[src/rtl/serial_word_feeder_pkg.sv]
// Shared definitions for the serial word feeder: FSM state encoding and counter sizing.
package serial_word_feeder_pkg;

  typedef enum logic [1:0] {
    ST_IDLE  = 2'd0,
    ST_SHIFT = 2'd1,
    ST_GAP   = 2'd2
  } state_e;

  // Bits needed to count 0..term-1, never narrower than one bit.
  function automatic int unsigned cnt_width(input int unsigned term);
    return (term <= 32'd1) ? 32'd1 : 32'($clog2(term));
  endfunction

endpackage

[src/rtl/bit_period_timer.sv]
// Modulo-TERM cycle counter; tick marks the last enabled cycle of each period.
module bit_period_timer
  import serial_word_feeder_pkg::*;
#(
  parameter int unsigned TERM = 1
) (
  input  logic clock,
  input  logic reset,
  input  logic clear,
  input  logic enable,
  output logic tick
);

  localparam int unsigned CW = cnt_width(TERM);
  localparam logic [CW-1:0] LAST = CW'(TERM - 1);

  logic [CW-1:0] cnt_q, cnt_d;

  always_comb begin
    tick  = enable && (cnt_q == LAST);
    cnt_d = cnt_q;
    if (clear || tick) begin
      cnt_d = '0;
    end else if (enable) begin
      cnt_d = cnt_q + 1'b1;
    end
  end

  always_ff @(posedge clock or negedge reset) begin
    if (!reset) begin
      cnt_q <= '0;
    end else begin
      cnt_q <= cnt_d;
    end
  end

endmodule

[src/rtl/serial_word_feeder.sv]
// Parallel-to-serial feeder: load/ready handshake, BIT_CYCLES-wide bit periods, optional idle gap.
module serial_word_feeder
  import serial_word_feeder_pkg::*;
#(
  parameter int unsigned WIDTH      = 8,
  parameter int unsigned BIT_CYCLES = 1,
  parameter int unsigned GAP        = 0,
  parameter bit          MSB_FIRST  = 1'b1,
  parameter logic        IDLE_LEVEL = 1'b0
) (
  input  logic             clock,
  input  logic             reset,
  input  logic [WIDTH-1:0] data_in,
  input  logic             load,
  output logic             ready,
  output logic             x_out,
  output logic             busy,
  output logic             done
);

  localparam int unsigned BW = cnt_width(WIDTH);
  localparam logic [BW-1:0] LAST_BIT = BW'(WIDTH - 1);

  state_e           state_q, state_d;
  logic [WIDTH-1:0] sh_q, sh_d, sh_next;
  logic [BW-1:0]    bit_cnt_q, bit_cnt_d;
  logic             x_out_q, x_out_d;
  logic             ready_q, ready_d;
  logic             busy_q, busy_d;
  logic             done_q, done_d;
  logic             bit_tick, gap_tick;

  function automatic logic head_bit(input logic [WIDTH-1:0] w);
    return MSB_FIRST ? w[WIDTH-1] : w[0];
  endfunction

  bit_period_timer #(.TERM(BIT_CYCLES)) u_bit_timer (
    .clock  (clock),
    .reset  (reset),
    .clear  (state_q != ST_SHIFT),
    .enable (state_q == ST_SHIFT),
    .tick   (bit_tick)
  );

  bit_period_timer #(.TERM((GAP != 0) ? GAP : 1)) u_gap_timer (
    .clock  (clock),
    .reset  (reset),
    .clear  (state_q != ST_GAP),
    .enable (state_q == ST_GAP),
    .tick   (gap_tick)
  );

  // x_out is loaded with the upcoming head bit on the same edge the shift register moves.
  always_comb begin
    state_d   = state_q;
    sh_d      = sh_q;
    bit_cnt_d = bit_cnt_q;
    x_out_d   = x_out_q;
    done_d    = 1'b0;
    sh_next   = MSB_FIRST ? {sh_q[WIDTH-2:0], 1'b0} : {1'b0, sh_q[WIDTH-1:1]};
    case (state_q)
      ST_IDLE: begin
        x_out_d = IDLE_LEVEL;
        if (load && ready_q) begin
          sh_d      = data_in;
          bit_cnt_d = '0;
          x_out_d   = head_bit(data_in);
          state_d   = ST_SHIFT;
        end
      end
      ST_SHIFT: begin
        if (bit_tick) begin
          if (bit_cnt_q == LAST_BIT) begin
            done_d    = 1'b1;
            x_out_d   = IDLE_LEVEL;
            bit_cnt_d = '0;
            state_d   = (GAP != 0) ? ST_GAP : ST_IDLE;
          end else begin
            sh_d      = sh_next;
            bit_cnt_d = bit_cnt_q + 1'b1;
            x_out_d   = head_bit(sh_next);
          end
        end
      end
      ST_GAP: begin
        x_out_d = IDLE_LEVEL;
        if (gap_tick) begin
          state_d = ST_IDLE;
        end
      end
      default: begin
        x_out_d = IDLE_LEVEL;
        state_d = ST_IDLE;
      end
    endcase
    ready_d = (state_d == ST_IDLE);
    busy_d  = (state_d != ST_IDLE);
  end

  always_ff @(posedge clock or negedge reset) begin
    if (!reset) begin
      state_q   <= ST_IDLE;
      sh_q      <= '0;
      bit_cnt_q <= '0;
      x_out_q   <= IDLE_LEVEL;
      ready_q   <= 1'b1;
      busy_q    <= 1'b0;
      done_q    <= 1'b0;
    end else begin
      state_q   <= state_d;
      sh_q      <= sh_d;
      bit_cnt_q <= bit_cnt_d;
      x_out_q   <= x_out_d;
      ready_q   <= ready_d;
      busy_q    <= busy_d;
      done_q    <= done_d;
    end
  end

  assign ready = ready_q;
  assign x_out = x_out_q;
  assign busy  = busy_q;
  assign done  = done_q;

endmodule

[config.mk]
export PLATFORM = ihp-sg13g2
export DESIGN_NAME = serial_word_feeder
export DESIGN_NICKNAME = d
export VERILOG_FILES = /design/src/rtl/serial_word_feeder_pkg.sv /design/src/rtl/bit_period_timer.sv /design/src/rtl/serial_word_feeder.sv
export SDC_FILE = /design/constraint.sdc
export NUM_CORES = 1
export LEC_CHECK = 0
export BUFFER_PORTS_ARGS = -buffer_cell sg13g2_buf_2
export CAP_MARGIN = 20
export CORE_AREA = 22 22 85 88
export DETAILED_ROUTE_END_ITERATION = 10
export DIE_AREA = 0 0 107 110
export GPL_TIMING_DRIVEN = 1
export SLEW_MARGIN = 20
export SYNTH_ARGS = -nofsm -noshare
export SYNTH_HDL_FRONTEND = slang
export SYNTH_SLANG_ARGS = --single-unit
[constraint.sdc]
create_clock -name clock -period 2.24 [get_ports clock]
set_input_delay 0.112 -clock clock [delete_from_list [all_inputs] [get_ports clock]]
set_output_delay 0.112 -clock clock [all_outputs]
set_load 0.1 [all_outputs]
# Word level (Yosys, flattened, before mapping)

Index checks and enable logic that the tools add are counted.

Bits in latches: 0
Bits in read-only memories: 0
Register bits after elaboration: 18
Output and inout bits: 4
Memory bits (writable): 0
Memories kept: 0
Logic and storage cells: 59
Input bits: 11

Bitwise logic cells: 2
Eq/ne operators: 8
Muxes and demuxes: 24
Divide/modulo/power cells: 0
Add/sub/neg operators: 3
Multipliers: 0
Reduce and logical (&&, ||, !) cells: 13
Shift operators: 0
Magnitude comparators: 0

Operators with widths:

| operator            | count |
|---|---|
| $mux 7              | 3 |
| $pmux 7 s2          | 1 |
| $mux 1              | 10 |
| $mux 3              | 3 |
| $mux 2              | 4 |
| $ne 2x2->1 const B  | 4 |
| $reduce_bool 2->1   | 4 |
| $pmux 2 s3          | 1 |
| $pmux 3 s2          | 1 |
| $logic_not 2->1     | 2 |
| $reduce_and 4->1    | 1 |
| $add 3x1->3 const B | 1 |
| $eq 3x3->1 const B  | 1 |
| $logic_and 1x1->1   | 3 |
| $reduce_and 3->1    | 1 |
| $add 1x1->1 const B | 2 |
| $eq 2x1->1 const B  | 1 |
| $eq 2x2->1 const B  | 1 |
| $logic_or 1x1->1    | 2 |
| $ne 2x1->1 const B  | 1 |
| $not 1->1           | 2 |
| $pmux 1 s2          | 1 |

# Logic depth before layout (Yosys ltp)

Gate-level depths: netlist of run 1.

Word-level depth: 5
Mapped depth: 4
Gate-level depth less buffers: 3

# Hierarchy

A second synthesis of run 1 with hierarchy kept.

Cell total of the unflattened synthesis: 90
Area total of the unflattened synthesis: 1536.5 µm²

Modules (own cells, without submodules):

| module             | area each (µm²) | cells an instance | times used | seq. area each (µm²) |
|---|---|---|---|---|
| serial_word_feeder | 1373.2          | 82                | 1          | 783.8 |
| bit_period_timer   | 81.6            | 4                 | 2          | 49.0 |

# Least setup slack after synthesis of run 1

No wires, ideal clock.

Path kind: reg2reg
From: register bit_cnt_q[2]
To: register sh_q[1]
Buffers on the path: 1
Arrival: 0.707 ns
Library setup time: 0.122 ns
Slack: 1.411 ns
Stages on the path, launching flop included: 5
Period minus slack after synthesis: 0.829 ns
Data required time: 2.118 ns
Cell sequence: dfrbpq_1 nand3_1 a22oi_1 buf_4 mux2_1

Word-level cells in the longest chain between the ends: 3

Ends and longest elaborated chain:

| element                    | line                      | text |
|---|---|---|
| start: declaration         | serial_word_feeder.sv:26  | `logic [BW-1:0] bit_cnt_q, bit_cnt_d;` |
| start signal: assignment   | serial_word_feeder.sv:112 | `bit_cnt_q <= bit_cnt_d;` |
| $eq 3x3->1                 | serial_word_feeder.sv:73  | `if (bit_cnt_q == LAST_BIT) begin` |
| $ne 2x2->1 (no line)       | n/a                       |  |
| $reduce_and 4->1 (no line) | n/a                       |  |
| end signal: assignment     | serial_word_feeder.sv:103 | `sh_q <= '0;` |
| end signal: assignment     | serial_word_feeder.sv:111 | `sh_q <= sh_d;` |
| end: declaration           | serial_word_feeder.sv:25  | `logic [WIDTH-1:0] sh_q, sh_d, sh_next;` |

No other way between the ends.
A chain may end at the register's enable or synchronous reset.

# Final worst setup path of run 1

From: register bit_cnt_q[0]
To: register sh_q[5]

The elaborated chain is that of the path after synthesis.

==> results of run 1 <==
state kept, by name (all words and copies together) (netlist names):
register   cells
state_q        2
busy           1
ready          1
bit_cnt_q      3
sh_q           7
done           1
x_out          1
cells in the final DEF, fill, tap and decap left out:
| cell | instances |
|---|---|
| buf_2 | 19 |
| dfrbpq_1 | 16 |
| mux2_1 | 14 |
| inv_1 | 9 |
| nand2_1 | 4 |
| a21oi_1 | 3 |
| buf_1 | 3 |
| nor2_1 | 2 |
| nand3_1 | 2 |
| a22oi_1 | 2 |
| o21ai_1 | 2 |
| nor2b_1 | 1 |
| nor2b_2 | 1 |
| nand2b_1 | 1 |
| xnor2_1 | 1 |
| a21o_1 | 1 |
| tielo | 1 |
worst min-delay path, cell delays in order:
cell     delay [ns]
buf_2          0.06
inv_1          0.03
o21ai_1        0.05
per-layer routing:
layer / global-route usage [%] / part of all wire, % / wire, microns / vias up
Metal5: 0 / 0 / 0 / -
Metal2: 6.54 / 60 / 1140 / 177
Metal1: - / - / - / 255
Metal3: 3.54 / 38 / 723 / 4
Metal4: 0 / 1.4 / 26 / 0
worst paths after layout:
| check | start | end |
|---|---|---|
| worst min register to register | sh_q[6] | x_out |
| min in group asynchronous | reset | sh_q[5] |
| max in group asynchronous | reset | sh_q[0] |
| worst max-delay path | bit_cnt_q[0] | sh_q[5] |
| worst max register to register | bit_cnt_q[0] | sh_q[5] |
| worst min-delay path | data_in[7] | x_out |
per-stage QoR:
stage               worst slack, ns  power, uW
finish                         1.17        813
global route                   1.08        852
CTS                            1.16        820
detailed placement             1.18        718
global placement               1.20        715
floorplan                      1.41        680
logic make-up after synthesis:
logic type             after synthesis  share of synthesized area (%)
AND/OR/NAND/NOR                     11                           7.10
multiplexers                        14                           19.5
buffers and inverters               11                           5.43
XOR/XNOR                             1                           1.11
AO/OA/AOI/OAI                        8                           6.12
other                                1                          0.557
flip-flops                          16                           60.2
power by group through the flow:
stage	Sequential (uW)	Clock [uW]	Combinational (uW)
6_report	549	102	163
5_1_grt	556	115	181
4_1_cts	550	106	164
3_5_place_dp	555	0	163
3_3_place_gp	555	0	160
2_1_floorplan	566	0	113
cell usage after synthesis, drive strengths merged:
library cell,n,share of area (%)
dfrbpq,16,60
mux2,14,19
inv,9,3.8
nand2,4,2.2
a21oi,3,2.1
a22oi,2,1.7
buf,2,1.7
nand3,2,1.4
nor2,2,1.1
nor2b,2,1.7
o21ai,2,1.4
a21o,1,0.97
nand2b,1,0.70
tielo,1,0.56
xnor2,1,1.1
final cells by class:
cell class	instances	area (sq um)	share of cell area (%)
repair buffers	17	149	10.1
flip-flops and latches	16	784	53.1
inverters	9	49.0	3.32
multi-input cells	34	441	29.9
tie cells	1	7.26	0.492
clock buffers	5	45.4	3.08
==> impl_metrics.env, run 1 <==
export IMPL_fp_row_count=17
export IMPL_firstDrtPassIters=3
export IMPL_endpoint_kind="flop"
export IMPL_grt_usage_pct=2.44
export IMPL_synth_seq_area_share_pct=60.2
export IMPL_numPlacedInstances=77
export IMPL_core_sq_um=4040
export IMPL_cts_tree="built"
export IMPL_routed_wl_mm=1.89
export IMPL_max_stage_delay_ns=0.21
export IMPL_grt_max_degree=9
export IMPL_critical_path_class="reg -> reg"
export IMPL_ir_worst_vdd_mv=3.51
export IMPL_post_route_util_pct=36.5
export IMPL_crit_family="flip-flops"
export IMPL_dp_final_hpwl_mm=1.47
export IMPL_final_area_sq_um=1480
export IMPL_cts_buffers_inserted=5
export IMPL_grt_pass1_vias=470
export IMPL_worst_path_buf_inv=1
export IMPL_ys_ff_latch=16
export IMPL_critPathMaxFanout=6
export IMPL_setup_worst_path_start_class="flop"
export IMPL_cts_resized_gates=0
export IMPL_drv_fanout=0
export IMPL_p_sw_share_pct=21.6
export IMPL_yosys_warnings=1
export IMPL_wl_per_cell_microns=23.0
export IMPL_ff2ff_path_depth=4
export IMPL_status="finished clean"
export IMPL_drc_errors=0
export IMPL_num_io_pins=15
export IMPL_slew_viol_final=0
export IMPL_min_period_over_period_pct=47.7
export IMPL_syn_nets=73
export IMPL_finalWeightedCongestion=0.465
export IMPL_grt_pass1_wl_mm=2.86
export IMPL_hold_viol_final=0
export IMPL_io_buffers=14
export IMPL_drt_initial_drc_count=26
export IMPL_critPathArrivalTime_ns=1.13
export IMPL_vias_per_cell=5.32
export IMPL_die_h_microns=110
export IMPL_whs_ns=0.113
export IMPL_seqPwrFrac_pct=67.5
export IMPL_rsz0062_at_grt="false"
export IMPL_max_slew_worst_pin_slew_ns=0.268
export IMPL_overflow=0
export IMPL_tap_cells=0
export IMPL_syn_area_per_cell_sq_um=21.0
export IMPL_htreeDepth=2
export IMPL_syn2layout_area_growth_pct=13.2
export IMPL_clock_latency_ns=0.18
export IMPL_period_needed_ns=1.07
export IMPL_vias=436
export IMPL_n_antenna_cell=0
export IMPL_p_switching_uw=175
export IMPL_r2r_setup_slack_ns=1.17
export IMPL_clockBufferDepth=2
export IMPL_critical_path_required_ns=2.30
export IMPL_syn_cell_area_sq_um=1300
export IMPL_skew_ns=0.00568
export IMPL_power_frac_clock_pct=12.5
export IMPL_clock_sinks=16
export IMPL_combinationalPowerShare_pct=20.0
export IMPL_path_depth=4
export IMPL_nNetsFinal=95
export IMPL_hold_class="in -> reg"
export IMPL_p_per_area_nw_per_um2=551
export IMPL_die_w_microns=107
export IMPL_path_cells="nand3_1, a22oi_1, buf_1, mux2_1"
export IMPL_fin_tns_setup_ns=0
export IMPL_ctsHoldBuffers=0
export IMPL_p_leak_uw=0.168
export IMPL_cts_root_buf="buf_2"
export IMPL_antenna_found_initial=0
export IMPL_fillers=255
export IMPL_placed_cell_area_sq_um=1430
export IMPL_holdPathStages=3
export IMPL_p_int_uw=638
export IMPL_yosysUniqueCellTypes=17
export IMPL_start_util_pct=32.2
export IMPL_maxCapViolCount=0
export IMPL_dieArea_sq_um=11800
export IMPL_max_freq_ghz=0.935
export IMPL_fin_cells=82
export IMPL_drive_gt1_share_pct=24.4
export IMPL_slew_headroom_pct=89.3
export IMPL_antenna_left=0
export IMPL_cp_slowest_cell="dfrbpq_1"
export IMPL_postCtsSetupRepairBufs=0
export IMPL_path_clk_slew_ns=0.05
export IMPL_setup_violations=0
export IMPL_synthesis_instances=62
(Power assumes the default switching activity.)
==> run 2, diff against run 1 <==
--- a/config.mk
+++ b/config.mk
@@ -5,6 +5,7 @@
 export SDC_FILE = /design/constraint.sdc
 export NUM_CORES = 1
 export LEC_CHECK = 0
+export ABC_AREA = 1
 export BUFFER_PORTS_ARGS = -buffer_cell sg13g2_buf_2
 export CAP_MARGIN = 20
 export CORE_AREA = 22 22 85 88
==> constraint.sdc (replaced) <==
create_clock -name clock -period 1.1 [get_ports clock]
set_input_delay 0.055 -clock clock [delete_from_list [all_inputs] [get_ports clock]]
set_output_delay 0.055 -clock clock [all_outputs]
set_load 0.1 [all_outputs]
==> run 2 against run 1 <==
Synthesized area grew 2.5%. Cell count grew 34%. First-iteration DRC count grew 140%. Power grew 94%.
==> impl_metrics.env, run 2 <==
export IMPL_status="finished clean"
export IMPL_largest_reg_flops=7
export IMPL_hold_viol_final=0
export IMPL_synth_comb_area_leader="simple AND/OR/NAND/NOR gates"
export IMPL_mostFrequentLayoutCells="nand2_1 (38), buf_2 (19), dfrbpq_1 (16), nand3_1 (10), buf_1 (7)"
export IMPL_syn2layout_area_growth_pct=14.9
export IMPL_grt_usage_pct=3.08
export IMPL_cts_tree="built"
export IMPL_crit_family="simple AND/OR/NAND/NOR gates"
export IMPL_finalWeightedCongestion=0.468
export IMPL_top_regs="sh_q: 7 flops, bit_cnt_q: 3 flops, state_q: 2 flops"
export IMPL_ys_ff_latch=16
export IMPL_grt_max_degree=9
export IMPL_syn_cell_area_sq_um=1340
export IMPL_yosys_warnings=1
export IMPL_syn_area_per_cell_sq_um=15.5
export IMPL_num_io_pins=15
export IMPL_slew_headroom_pct=90.6
export IMPL_fp_row_count=17
export IMPL_hp_start="data_in[7]"
export IMPL_clock_sinks=16
export IMPL_critical_path_required_ns=1.17
export IMPL_core_sq_um=4040
export IMPL_maxCapViolCount=0
export IMPL_io_buffers=14
export IMPL_die_w_microns=107
export IMPL_yosysUniqueCellTypes=13
export IMPL_holdPathStages=3
export IMPL_dr_wl_metal4_microns=44
export IMPL_drc_errors=0
export IMPL_synth_xor_area_share_pct=0
export IMPL_slew_viol_final=0
export IMPL_antenna_left=0
export IMPL_cpMostUsedCell="nand3_1"
export IMPL_grt_util_metal2_pct=8.09
export IMPL_p_per_area_nw_per_um2=1030
export IMPL_dieArea_sq_um=11800
export IMPL_r2r_start="bit_cnt_q[0]"
export IMPL_synth_seq_area_share_pct=58.7
export IMPL_numPlacedInstances=105
export IMPL_dp_final_hpwl_mm=1.71
export IMPL_overflow=0
export IMPL_vias=590
export IMPL_synth_compound_area_share_pct=3.40
export IMPL_rsz0062_at_grt="false"
export IMPL_clockBufferDepth=2
export IMPL_cts_resized_gates=0
export IMPL_grtUsagemetal3_pct=4.62
export IMPL_nNetsFinal=123
export IMPL_setup_violations=0
export IMPL_grt_pass1_wl_mm=3.69
export IMPL_fillers=271
export IMPL_regMostFlops="sh_q"
export IMPL_synthTopCellsByCount="nand2_1 (38), dfrbpq_1 (16), nand3_1 (10)"
export IMPL_htreeDepth=2
export IMPL_max_freq_ghz=1.12
export IMPL_min_period_over_period_pct=81.2
export IMPL_top_usage_layer="Metal2"
export IMPL_synth_most_common_cell="nand2_1"
export IMPL_period_needed_ns=0.894
export IMPL_start_util_pct=33.0
export IMPL_clock_latency_ns=0.18
export IMPL_dr_wl_metal3_microns=966
export IMPL_syn_nets=97
export IMPL_cts_buffers_inserted=5
export IMPL_pre_cts_ws_ns=0.236
export IMPL_multi_input_area_sq_um=494
export IMPL_critical_path_class="reg -> reg"
export IMPL_layout_commonest_cell="nand2_1"
export IMPL_timing_rr_end="sh_q[2]"
export IMPL_yosys_area_share_simple_pct=33.6
export IMPL_vias_per_cell=5.36
export IMPL_drv_fanout=0
export IMPL_ir_worst_vdd_mv=11.8
export IMPL_path_clk_slew_ns=0.05
export IMPL_ctsHoldBuffers=0
export IMPL_antenna_found_initial=0
export IMPL_use_metal4_pct=0
export IMPL_max_slew_worst_pin_slew_ns=0.235
export IMPL_hold_class="in -> reg"
export IMPL_synth_top_cells_by_area="dfrbpq_1 (59%), nand2_1 (21%), nand3_1 (6.8%)"
export IMPL_worst_path_buf_inv=1
export IMPL_drive_gt1_share_pct=20.0
export IMPL_min_to="x_out"
export IMPL_synthesis_instances=86
export IMPL_postCtsSetupRepairBufs=0
export IMPL_ff2ff_path_depth=5
export IMPL_wl_per_cell_microns=20.6
export IMPL_endpoint_kind="flop"
export IMPL_synth_top_cell_by_area="dfrbpq_1"
export IMPL_grt_pass1_vias=593
export IMPL_critPathMaxFanout=7
export IMPL_setup_worst_path_start_class="flop"
export IMPL_fin_cells=110
export IMPL_firstDrtPassIters=4
export IMPL_n_antenna_cell=0
export IMPL_tap_cells=0
export IMPL_fin_tns_setup_ns=0
export IMPL_wl_metal2_mm=1.26
export IMPL_yosysTopAreaCellShare_pct=58.7
export IMPL_critPathArrivalTime_ns=0.96
export IMPL_die_h_microns=110
export IMPL_skew_ns=0.00610
export IMPL_path_cells="nand3_1, nand2_2, buf_1, nand3_1, nand2_1"
export IMPL_r2r_setup_slack_ns=0.21
export IMPL_cts_root_buf="buf_2"
export IMPL_cp_slowest_cell="dfrbpq_1"
export IMPL_routed_wl_mm=2.27
export IMPL_yosys_most_used_dff="dfrbpq_1"
export IMPL_register_area_sq_um=784
export IMPL_p_leak_uw=0.160
export IMPL_max_stage_delay_ns=0.24
export IMPL_finalWorstSetupSlack_ns=0.206
export IMPL_synthMuxAreaShare_pct=0
export IMPL_drt_initial_drc_count=63
==> run 2: cell count changes after synthesis, moves of 2 or more <==
cell     change
a22oi_1      -2
nand3_1      +8
nand2_2      +2
inv_1        -4
nand2_1     +34
nor2_1       +2
mux2_1      -14
==> run 2: kinds of logic after synthesis <==
family | count (synthesis)
buf+inv | 7
compound gates | 5
other cells | 1
flops | 16
simple gates | 57
==> run 2: worst max-delay path by stage <==
| stage | start | to | slack (ns) | cells past startpoint |
|---|---|---|---|---|
| after floorplan | state_q[0] | bit_cnt_q[2] | 0.35 | 4 |
| after global placement | state_q[1] | sh_q[4] | 0.26 | 6 |
| after detailed placement | bit_cnt_q[0] | sh_q[2] | 0.24 | 5 |
| after CTS | bit_cnt_q[0] | sh_q[2] | 0.20 | 5 |
| after global routing | bit_cnt_q[0] | sh_q[4] | 0.11 | 5 |
| final | bit_cnt_q[0] | sh_q[2] | 0.21 | 5 |
==> run 2: metrics by stage <==
| stage | hold WS (ns) | util (%) | cell area (sq um) | total power, uW |
|---|---|---|---|---|
| 6_report | 0.0384 | 38.0 | 1530 | 1580 |
| 5_1_grt | 0.0198 | 38.0 | 1530 | 1660 |
| 4_1_cts | 0.0312 | 38.0 | 1530 | 1590 |
| 3_5_place_dp | 0.226 | 36.9 | 1490 | 1380 |
| 3_3_place_gp | 0.231 | 36.9 | 1490 | 1370 |
| 2_1_floorplan | 0.152 | - | 1340 | 1290 |
==> run 2: power by group <==
| part | total, uW | switching [uW] | internal (uW) |
|---|---|---|---|
| sequential | 1080 | 68.0 | 1010 |
| clock | 214 | 124 | 89.8 |
| combinational | 287 | 184 | 103 |
==> run 2: cell type report <==
| type | count | area share, % |
|---|---|---|
| clock buffer | 5 | 2.96 |
| inverter | 5 | 1.77 |
| multi-input combinational | 62 | 32.2 |
| sequential | 16 | 51.1 |
| tie | 1 | 0.473 |
| timing repair buffer | 21 | 11.6 |
==> run 2: metal layers <==
layer	vias to the layer above	share of wire, %
Metal1	329	-
Metal2	249	55
Metal4	0	1.9
Metal5	-	0
Metal3	12	43
==> run 2: worst register-to-register path, delay by kind of cell, from the launching register on <==
kind | cells | stage delay, ns
flops | 1 | 0.24
buf+inv | 1 | 0.15
simple gates | 4 | 0.38
==> run 3, diff against run 2 <==
--- a/config.mk
+++ b/config.mk
@@ -5,7 +5,7 @@
 export SDC_FILE = /design/constraint.sdc
 export NUM_CORES = 1
 export LEC_CHECK = 0
-export ABC_AREA = 1
+export ABC_AREA = 0
 export BUFFER_PORTS_ARGS = -buffer_cell sg13g2_buf_2
 export CAP_MARGIN = 20
 export CORE_AREA = 22 22 85 88
==> constraint.sdc (replaced) <==
create_clock -name clock -period 0.9 [get_ports clock]
set_input_delay 0.045 -clock clock [delete_from_list [all_inputs] [get_ports clock]]
set_output_delay 0.045 -clock clock [all_outputs]
set_load 0.1 [all_outputs]
==> run 3 against run 2 <==
Clock power up 16%. Flip-flop and latch count unchanged. Wire length shrank 11%. Register-to-register slack lost 0.13 ns. Fmax up 7.9%. Cell area is 0.12% higher. Utilization barely moved. Combinational power up 49%. Critical path depth fell by 1. Non-clock buffer count is 2 higher. Sequential power up 27%. Clock skew decreased by 0.0050 ns.
==> impl_metrics.env, run 3 (synthesized netlist as in run 1, its figures left out) <==
export IMPL_period_needed_ns=0.828
export IMPL_largest_reg_flops=7
export IMPL_vias_per_cell=5.23
export IMPL_grt_pass1_wl_mm=3.15
export IMPL_clockBufferDepth=2
export IMPL_slew_viol_final=0
export IMPL_timing_rr_end="sh_q[1]"
export IMPL_rsz0062_at_grt="false"
export IMPL_cts_resized_gates=0
export IMPL_tap_cells=0
export IMPL_critPathCapture="sh_q[1]"
export IMPL_critical_path_class="reg -> reg"
export IMPL_status="finished clean"
export IMPL_finalPower_uw=2050
export IMPL_dieArea_sq_um=11800
export IMPL_die_h_microns=110
export IMPL_ff2ff_path_depth=4
export IMPL_mostFrequentLayoutCells="buf_2 (20), dfrbpq_1 (16), mux2_1 (14), inv_1 (9), buf_1 (7)"
export IMPL_hold_viol_final=0
export IMPL_grt_usage_pct=2.68
export IMPL_overflow=0
export IMPL_critical_path_required_ns=0.96
export IMPL_die_w_microns=107
export IMPL_antenna_left=0
export IMPL_cts_buffers_inserted=5
export IMPL_cts_root_buf="buf_2"
export IMPL_setup_violations=0
export IMPL_startpoint="bit_cnt_q[0]"
export IMPL_core_sq_um=4040
export IMPL_drv_fanout=0
export IMPL_vias=460
export IMPL_max_freq_ghz=1.21
export IMPL_firstDrtPassIters=4
export IMPL_finalWeightedCongestion=0.465
export IMPL_slew_headroom_pct=90.9
export IMPL_syn2layout_area_growth_pct=18.0
export IMPL_path_clk_slew_ns=0.05
export IMPL_min_period_over_period_pct=92.0
export IMPL_clock_sinks=16
export IMPL_grt_pass1_vias=505
export IMPL_grt_max_degree=9
export IMPL_fillers=263
export IMPL_routed_wl_mm=2.01
export IMPL_max_slew_worst_pin_slew_ns=0.229
export IMPL_io_buffers=14
export IMPL_r2r_start="bit_cnt_q[0]"
export IMPL_maxCapViolCount=0
export IMPL_critPathMaxFanout=7
export IMPL_n_antenna_cell=0
export IMPL_critPathArrivalTime_ns=0.89
export IMPL_htreeDepth=2
export IMPL_endpoint_kind="flop"
export IMPL_num_io_pins=15
export IMPL_top_regs="sh_q: 7 flops, bit_cnt_q: 3 flops, state_q: 2 flops"
export IMPL_antenna_found_initial=0
export IMPL_fin_tns_setup_ns=0
export IMPL_start_util_pct=32.2
export IMPL_cts_tree="built"
export IMPL_nNetsFinal=101
export IMPL_p_per_area_nw_per_um2=1330
export IMPL_r2r_setup_slack_ns=0.07
export IMPL_drive_gt1_share_pct=25.0
export IMPL_fp_row_count=17
export IMPL_hold_class="in -> reg"
export IMPL_p_leak_uw=0.162
export IMPL_postCtsSetupRepairBufs=0
export IMPL_clock_latency_ns=0.17
export IMPL_layout_commonest_cell="buf_2"
export IMPL_wl_per_cell_microns=22.8
export IMPL_regMostFlops="sh_q"
export IMPL_drt_initial_drc_count=23
export IMPL_skew_ns=0.00106
export IMPL_dp_final_hpwl_mm=1.60
export IMPL_drc_errors=0
export IMPL_ir_worst_vdd_mv=5.36
export IMPL_setup_worst_path_start_class="flop"
export IMPL_ctsHoldBuffers=0
[run 3: cell types whose count changed in the layout (fill, tap and decap cells not counted), moves of 2 or more]
cell,previous run,this run
nand2_2,2,0
mux2_1,0,14
nor2_1,4,2
a22oi_1,0,2
nand2_1,38,4
inv_1,5,9
nand3_1,10,2
[run 3: cell type report]
class | count | area [sq um] | share of cell area, %
inverter | 9 | 49.0 | 3.19
timing repair buffer | 23 | 210 | 13.7
tie | 1 | 7.26 | 0.472
multi-input combinational | 34 | 441 | 28.7
clock buffer | 5 | 45.4 | 2.95
sequential | 16 | 784 | 51.0
[run 3: layer usage]
metal	wire, microns	GRT usage [%]	vias to the layer above
Metal1	-	-	268
Metal4	34	0	0
Metal3	769	3.95	4
Metal5	0	0	-
Metal2	1210	7.11	188
[run 3: where the power goes]
| part | switching (uW) | internal, uW |
|---|---|---|
| logic | 212 | 218 |
| registers | 91.3 | 1280 |
| clock network | 138 | 110 |
| total | 441 | 1610 |
[run 3: worst min-delay path by stage]
stage	startpoint	endpoint	slack, ns	cells after the start
floorplan	reset	bit_cnt_q[0]	0.14	0
global placement	data_in[7]	x_out	0.22	3
detailed placement	data_in[7]	x_out	0.23	3
CTS	data_in[7]	x_out	0.04	3
global route	data_in[7]	x_out	0.04	3
finish	data_in[7]	x_out	0.06	3
[run 3: metrics by stage]
stage / area (sq um) / util, % / worst slack, ns / std cells / hold WS [ns]
after CTS: 1540 / 38.0 / 0.0588 / 88 / 0.0438
after detailed placement: 1490 / 36.9 / 0.0771 / 83 / 0.233
after floorplan: 1300 / - / 0.0710 / 62 / 0.142
final: 1540 / 38.0 / 0.0719 / 88 / 0.0555
after global routing: 1540 / 38.0 / 0.0121 / 88 / 0.0446
after global placement: 1490 / 36.9 / 0.0809 / 83 / 0.225
[run 3: worst max-delay path: stages, from the launching register on]
cell and delay, ns:
dfrbpq_1 0.22, nand3_1 0.11, a22oi_1 0.12, buf_8 0.12, mux2_1 0.15
